**src/rtl/noc_link_arbiter.sv**
```systemverilog
// noc_link_arbiter: multiplexes the NoC boundary output channels onto one
// off-chip valid/ready link. Each channel has a small FIFO sized to the
// router's credit count; a round-robin arbiter drains the FIFOs into a
// single output register and returns one credit per flit it pops.
module noc_link_arbiter #(
    parameter int FW  = 36,
    parameter int B   = 4,
    parameter int NCH = 8,
    parameter int CW  = 3
) (
    input  logic                clk,
    input  logic                rst,
    input  logic [FW*NCH-1:0]   flit_in,
    input  logic [NCH-1:0]      flit_in_wr,
    output logic [NCH-1:0]      credit_out,
    output logic                link_valid,
    input  logic                link_ready,
    output logic [CW+FW-1:0]    link_data,
    output logic [NCH-1:0]      link_chan_busy,
    output logic                ovf_err
);

    localparam int PW   = (B > 1) ? $clog2(B) : 1;
    localparam int CNTW = $clog2(B + 1);

    logic [FW-1:0]   mem    [NCH][B];
    logic [PW-1:0]   wr_ptr [NCH];
    logic [PW-1:0]   rd_ptr [NCH];
    logic [CNTW-1:0] count  [NCH];

    logic [NCH-1:0]  non_empty;
    logic [NCH-1:0]  full;
    logic [NCH-1:0]  push;
    logic [NCH-1:0]  pop;
    logic [CW-1:0]   rr_ptr;
    logic [CW-1:0]   grant_idx;
    logic            grant_valid;
    logic            load_en;
    logic [FW-1:0]   head_flit;

    // The output register can take a new flit when it is empty or being drained.
    assign load_en = !link_valid || link_ready;

    assign head_flit      = mem[grant_idx][rd_ptr[grant_idx]];
    assign link_chan_busy = non_empty;

    // Per-channel occupancy flags and the accepted-write mask; a full FIFO still
    // accepts a write when its head leaves in the same cycle.
    always_comb begin
        non_empty = '0;
        full      = '0;
        push      = '0;
        for (int c = 0; c < NCH; c++) begin
            non_empty[c] = (count[c] != '0);
            full[c]      = (count[c] == CNTW'(B));
            push[c]      = flit_in_wr[c] && (!full[c] || pop[c]);
        end
    end

    // Round-robin search: first non-empty channel at or above the pointer, wrapping.
    always_comb begin
        int          cand;
        logic [CW-1:0] cand_idx;
        grant_valid = 1'b0;
        grant_idx   = '0;
        cand        = 0;
        cand_idx    = '0;
        for (int i = 0; i < NCH; i++) begin
            cand     = (int'(rr_ptr) + i) % NCH;
            cand_idx = CW'(cand);
            if (!grant_valid && non_empty[cand_idx]) begin
                grant_valid = 1'b1;
                grant_idx   = cand_idx;
            end
        end
    end

    // One-hot pop of the granted channel whenever the output register loads.
    always_comb begin
        pop = '0;
        if (load_en && grant_valid) begin
            pop[grant_idx] = 1'b1;
        end
    end

    // FIFO pointers and occupancy; reset empties every channel.
    always_ff @(posedge clk or posedge rst) begin
        if (rst) begin
            for (int c = 0; c < NCH; c++) begin
                wr_ptr[c] <= '0;
                rd_ptr[c] <= '0;
                count[c]  <= '0;
            end
        end else begin
            for (int c = 0; c < NCH; c++) begin
                if (push[c]) begin
                    wr_ptr[c] <= (wr_ptr[c] == PW'(B - 1)) ? '0 : wr_ptr[c] + PW'(1);
                end
                if (pop[c]) begin
                    rd_ptr[c] <= (rd_ptr[c] == PW'(B - 1)) ? '0 : rd_ptr[c] + PW'(1);
                end
                if (push[c] && !pop[c]) begin
                    count[c] <= count[c] + CNTW'(1);
                end else if (!push[c] && pop[c]) begin
                    count[c] <= count[c] - CNTW'(1);
                end
            end
        end
    end

    // FIFO storage; contents need no reset because the pointers define validity.
    always_ff @(posedge clk) begin
        for (int c = 0; c < NCH; c++) begin
            if (push[c]) begin
                mem[c][wr_ptr[c]] <= flit_in[FW*c +: FW];
            end
        end
    end

    // Sticky overflow flag: a write hit a full FIFO that was not draining.
    always_ff @(posedge clk or posedge rst) begin
        if (rst) begin
            ovf_err <= 1'b0;
        end else if (|(flit_in_wr & full & ~pop)) begin
            ovf_err <= 1'b1;
        end
    end

    // Round-robin pointer moves just past the channel that was granted.
    always_ff @(posedge clk or posedge rst) begin
        if (rst) begin
            rr_ptr <= '0;
        end else if (load_en && grant_valid) begin
            rr_ptr <= (grant_idx == CW'(NCH - 1)) ? '0 : grant_idx + CW'(1);
        end
    end

    // Link output register, tagged with the granted channel index.
    always_ff @(posedge clk or posedge rst) begin
        if (rst) begin
            link_valid <= 1'b0;
            link_data  <= '0;
        end else if (load_en) begin
            link_valid <= grant_valid;
            link_data  <= grant_valid ? {grant_idx, head_flit} : '0;
        end
    end

    // Credit pulses follow each pop by one cycle, one per flit.
    always_ff @(posedge clk or posedge rst) begin
        if (rst) begin
            credit_out <= '0;
        end else begin
            credit_out <= pop;
        end
    end

endmodule

```
**config.mk**
```make
export PLATFORM = asap7
export DESIGN_NAME = noc_link_arbiter
export DESIGN_NICKNAME = d
export VERILOG_FILES = /design/src/rtl/noc_link_arbiter.sv
export SDC_FILE = /design/constraint.sdc
export NUM_CORES = 2
export LEC_CHECK = 0
export BUFFER_PORTS_ARGS = -buffer_cell BUFx2_ASAP7_75t_R
export CORE_MARGIN = 3
export CORE_UTILIZATION = 31
export CORNER = BC
export DETAILED_ROUTE_END_ITERATION = 7
export SLEW_MARGIN = 25
export SYNTH_ARGS = -nofsm -noshare
export SYNTH_HDL_FRONTEND = slang
export SYNTH_SLANG_ARGS = --single-unit
```
**constraint.sdc**
```tcl
# times in ps, capacitances in fF
create_clock -name clk -period 450 [get_ports clk]
set_clock_uncertainty 5 [all_clocks]
set_input_delay 45 -clock clk [delete_from_list [all_inputs] [get_ports clk]]
set_output_delay 45 -clock clk [all_outputs]
set_load 5 [all_outputs]
```
==> After elaboration in Yosys (flattened, before gate mapping) <==
Memories as Yosys holds them, arrays and structs flattened.
Index checks and enable logic that the tools add are counted.
{ "word_totals": {"ff_bits": 108, "latchBits": 0, "mem_bits_rw": 1152, "romBits": 0, "inputBits": 299, "output_inout_bits": 57, "elab_cells": 342, "memories": 1} }
{ "classes": {"n_addsub": 40, "n_mul": 0, "n_div": 0, "magnitude_cmp": 28, "eq_ne": 25, "n_shift": 0, "muxes": 107, "bitwise": 13, "reduce_logical": 99} }
{ "memory_table": {"columns": ["memory", "words", "word_bits", "rd", "rd_ports_with_merged_regs", "wr", "line_no", "source"], "rows": [
  ["mem", 8, 144, 1, 0, 8, "26", "logic [FW-1:0] mem [NCH][B];"]
]} }
{ "ops": {"columns": ["op", "count"], "rows": [
  ["144-bit 2-to-1 mux", 8],
  ["36-bit demux with 2-bit select", 8],
  ["36-bit 2-to-1 mux", 10],
  ["3-bit 2-to-1 mux", 25],
  ["36-bit binary-select mux with 2-bit select", 1],
  ["1-bit logical AND", 41],
  ["39-bit 2-to-1 mux", 1],
  ["3-bit by 4-bit less-than comparator with 1-bit output, second input constant", 9],
  ["2-bit 2-to-1 mux", 18],
  ["2-bit by 1-bit adder with 2-bit output, second input constant", 16],
  ["2-bit equality test, second input constant", 16],
  ["1-bit logical NOT", 32],
  ["3-bit by 1-bit adder with 3-bit output, second input constant", 10],
  ["3-bit equality test, second input constant", 9],
  ["3-bit greater-or-equal comparator, second input constant", 9],
  ["2-bit NOT with 3-bit output", 9],
  ["1-bit 2-to-1 mux", 25],
  ["1-bit binary-select mux with 3-bit select", 8],
  ["3-bit by 1-bit less-than comparator with 1-bit output, second input constant", 8],
  ["3-bit nonzero test", 8],
  ["3-bit by 1-bit subtractor with 3-bit output, second input constant", 8],
  ["8-bit bitwise AND", 2],
  ["2-bit nonzero test", 8],
  ["3-bit adder, second input constant", 4],
  ["other kinds (10)", 19]
]} }

==> Longest topological paths before layout <==
{ "depth": {"ltp_word": 36, "depth_mapped": 19, "depth_no_buf": 13} }

==> Worst setup path after synthesis <==
OpenSTA, ideal clock, no wires.
{ "synth_timing": {"path_kind": "flip-flop to flip-flop", "from": "reg rr_ptr[1]", "to": "reg link_data[25]", "setup_time_ps": 14.8, "arrival_time_ps": 417.4, "t_required_ps": 430.2, "setup_slack_ps": 12.8, "stages_incl_launch_ff": 17, "path_buffers": 4, "synth_period_minus_slack_ps": 437.2, "cell_sequence": "DFFASRHQNx1 BUFx6f AND4x1 AOI21x1 AO32x1 OR2x2 OR5x1 OA21x2 AO21x1 BUFx2 BUFx2 BUFx2 AND3x1 OR4x1 AOI211x1 AO31x2 AO222x2"} }
{ "synth_via": {"elab_chain_cells": 33, "elab_cells_between_ends": 63, "classes_between": "add/sub: 7; mux: 39; bitwise: 2; reduce/logical: 14; memory: 1"} }
{ "synth_lines": {"columns": ["item", "line_no", "source"], "rows": [
  ["start, declared", "35", "logic [CW-1:0] rr_ptr;"],
  ["start signal, assigned", "134", "rr_ptr <= (grant_idx == CW'(NCH - 1)) ? '0 : grant_idx + CW'(1);"],
  ["branches (longest 32 deep; another with 3-bit by 1-bit adder with 3-bit output)", null, null],
  ["39-bit 2-to-1 mux *", "145", "link_data <= grant_valid ? {grant_idx, head_flit} : '0;"],
  ["end signal, assigned", "145", null],
  ["end, declared", "18", "output logic [CW+FW-1:0] link_data,"]
]} }
Mark *: on every way between the ends. The select of a mux whose other input is x is not followed.
A chain may end at the register's enable or synchronous reset.

==> Worst setup path after layout <==
{ "layout_timing": {"from": "reg rr_ptr[1]", "to": "reg link_data[18]"} }
Same word-level chain as after synthesis.

==> summary.txt <==
STA
  – Final setup margin: -18.14 ps
  – Final Slew Violations: 0
  – Setup_tns: -694.7 ps
  – Share of the clock period used by the worst path: 104.0%
  – Final Hold Vio Count: 0
  – Worst slew margin: approximately 52%
  – RSZ-0062 raised after global routing: yes
  – Worst-Margin Slew: around 150 ps
  – Setup violators final: roughly 130
  – Tmin final: approximately 470 ps
  – Fmax achieved: 2136 MHz

Drt
  – Vias per cell: 7.930
  – DR DRC count: 0
  – DR pass1 iterations: 4
  – Avg WL per Cell: about 3.2 um
  – Vias: around 70000
  – Post-route ant nets: 0
  – DRT iter0 DRCs: between 1500 and 2000
  – Post-Route WL: between 20000 and 30000 um

Global route
  – GRT Overall Usage: around 9%
  – Vias in the first global route: slightly below 60000
  – Global-route wire length before repair: 38620 um
  – GRT overflow: 0
  – Largest net degree at the start of global routing: just over 60

Placed design
  – Placed inst area: 928.5 um^2
  – DPL Wire Length: 20650 um
  – Routability cong.: ~0.60
  – Buffers on Ports: 355

Die
  – Num rows: approximately 200
  – Core region area: around 2800 um^2
  – Die Area: between 3000 and 4000 um^2
  – Die H: about 59 um
  – Die X-Extent: ~60 um
  – IO Count: about 360
  – Initial Util: between 30% and 40%

Clock network
  – Total CTS buffers: 67
  – Clk buf depth: 3
  – Clock Latency Late Sink: 79 ps
  – H-tree levels: 3
  – TritonCTS clock tree: built
  – Clk sink count: 1260
  – CTS Root Cell: BUFx16f
  – Clock transition at the registers of the reported paths: around 17 ps

Flow run
  – MaxCap Viol Count: 0

Synthesis
  – Synth Flop Type: DFFHQNx1
  – Number of distinct library cells after synthesis: 42
  – Yosys warning total: 1
  – Register area share after synthesis: between 40% and 50%
  – Synth top cells by count: NOR2x1 (1169), AO21x1 (1163), DFFHQNx1 (1152), AND3x1 (1060), BUFx2 (456)
  – Most frequent cell after synthesis: NOR2x1
  – FF+latch count, synth: 1260
  – Post-Synthesis Cells: 6561
  – Synth top area cells: DFFHQNx1 (39%), NOR2x1 (12%), AO21x1 (12%)
  – Mean cell area of the mapped netlist: 0.1330 um^2
  – Post-synthesis async set-or-reset flop share: approximately 8.6%
  – Mapped Area: ~870 um^2
  – Top cell type's share of synthesized area: 38.50%
  – Synth area leader: DFFHQNx1

Worst setup path
  – CP endpoint kind: register
  – Max FO, Critical Path: 25
  – Crit Reg-Reg Endpoint: link_data[18]
  – R2R Setup Slk: -18 ps
  – CP max-delay cell: DFFASRHQNx1
  – Arr. time, crit path: approximately 520 ps
  – Crit path launch type: register
  – Worst-path cell chain: BUFx6f, OR2x6, XNOR2x2, AO32x1, OR2x2, OR5x1, OR3x4, AND2x6, BUFx6f, BUFx6f, AND3x1, OR4x1, NAND2x1, AO31x2, AO222x2
  – Crit path kind: reg2reg
  – R2R depth: 15
  – Reg2reg start: rr_ptr[1]
  – Required @ worst endpoint: between 500 and 600 ps
  – Stages on the worst setup path: 15
  – Slowest stage delay, CP: 46 ps
  – Most used cell, CP: BUFx6f
  – CP top delay family: simple AND/OR/NAND/NOR gates
  – Worst path bufs/invs: 3

Run status
  – Failing checks: setup timing
  – Outcome: finished, violations left

Worst hold path
  – Worst hold start: flit_in[21]
  – HP Class: in2reg
  – WHS Path Cells: 5
  – Hold worst-path end: mem[0][129]

Final layout
  – Post-Route Utilization: between 30% and 40%
  – Share of post-route cells with drive strength above 1: approximately a third
  – Antenna cells: 0
  – Final-layout fill cell count: ~13000
  – Cell area after layout: about 1100 um^2
  – Nets: roughly 8400
  – P&R area growth vs syn: 21.33%
worst reg2reg max path, stage by stage, from the launching register on:
cell	delay [ps]
DFFASRHQNx1	46
BUFx6f	19
OR2x6	22
XNOR2x2	30
AO32x1	26
OR2x2	21
OR5x1	36
OR3x4	42
AND2x6	27
BUFx6f	20
BUFx6f	40
AND3x1	30
OR4x1	33
NAND2x1	15
AO31x2	19
AO222x2	19
worst max path at each step:
stage | end | slack (ps) | from
after CTS | link_data[10] | -2 | rr_ptr[1]
after detailed placement | link_data[18] | -13 | rr_ptr[1]
after global routing | link_data[19] | -22 | rr_ptr[1]
after global placement | link_data[18] | -10 | rr_ptr[1]
after floorplan | link_data[25] | 13 | rr_ptr[1]
final | link_data[18] | -18 | rr_ptr[1]
kinds of logic (layout without fill, tap and decap cells):
kind of cell / count (synthesis) / count (layout) / synth area share (%)
buffers and inverters: 703 / 2220 / 6.253
AO/OA/AOI/OAI: 1813 / 1813 / 21.68
other: 1 / 108 / 0.005013
flip-flops: 1260 / 1260 / 43.19
XOR/XNOR: 63 / 63 / 1.158
AND/OR/NAND/NOR: 2721 / 2722 / 27.71
per-layer routing:
metal	global-route usage (%)	wire [um]
M7	0	0
M3	15.48	11360
M2	24.03	12070
M6	0	0
M5	2.122	928
M4	2.727	3341
area by class of cell:
class | count | area [um^2] | area share, %
timing repair buffer | 2002 | 172.4 | 16.28
clock buffer | 101 | 35.97 | 3.398
clock inverter | 19 | 2.624 | 0.2479
tap | 587 | 17.12 | 1.617
tie | 108 | 4.724 | 0.4462
multi-input combinational | 4598 | 444.4 | 41.98
inverter | 98 | 4.534 | 0.4283
sequential | 1260 | 376.9 | 35.60
timing repair:
action / 4_1_cts / 5_1_grt
setup endpoints to repair: 107 / 754
cloned: 1 / 4
hold buffers: 1121 / 0
gates resized for setup: 40 / 60
endpoints found under the hold margin: 1235 / 0
pin swaps: 20 / 31
setup buffers: 12 / 11
sequential cells by signal (all words and copies together) (netlist names):
| register | count |
|---|---|
| mem | 1152 |
| link_data | 39 |
| count | 24 |
| rd_ptr | 16 |
| wr_ptr | 16 |
| credit_out | 8 |
| rr_ptr | 3 |
| link_valid | 1 |
| ovf_err | 1 |
cell usage in the layout (no fill, tap or decap), types with 18 or more instances in the layout:
| master | instances |
|---|---|
| OR2x2 | 18 |
| BUFx4f | 23 |
| BUFx3 | 274 |
| NOR2x1 | 1169 |
| BUFx6f | 205 |
| TIEHIx1 | 108 |
| DFFASRHQNx1 | 108 |
| NAND2x1 | 174 |
| AND3x4 | 21 |
| BUFx2 | 1482 |
| XNOR2x2 | 49 |
| AO21x1 | 1162 |
| OR3x1 | 33 |
| BUFx12f | 30 |
| OR4x1 | 219 |
| DFFHQNx1 | 1152 |
| AO222x2 | 36 |
| OA21x2 | 394 |
| BUFx24 | 71 |
| AND3x1 | 1026 |
| AOI211x1 | 85 |
| INVx1 | 87 |
| AND2x2 | 21 |
| AO31x2 | 73 |
metrics by stage:
stage	instances	setup slack, ps	hold slack, ps
after detailed placement	7504	-12.70	42.74
after global placement	7504	-9.797	42.91
after floorplan	6668	12.81	41.84
final	8773	-18.14	17.51
after global routing	8773	-21.65	8.059
after CTS	8758	-2.353	0.08882
Power is left out: the tool's default activity adds up to more than one toggle a clock period on the data nets, which glitch-free logic cannot reach.
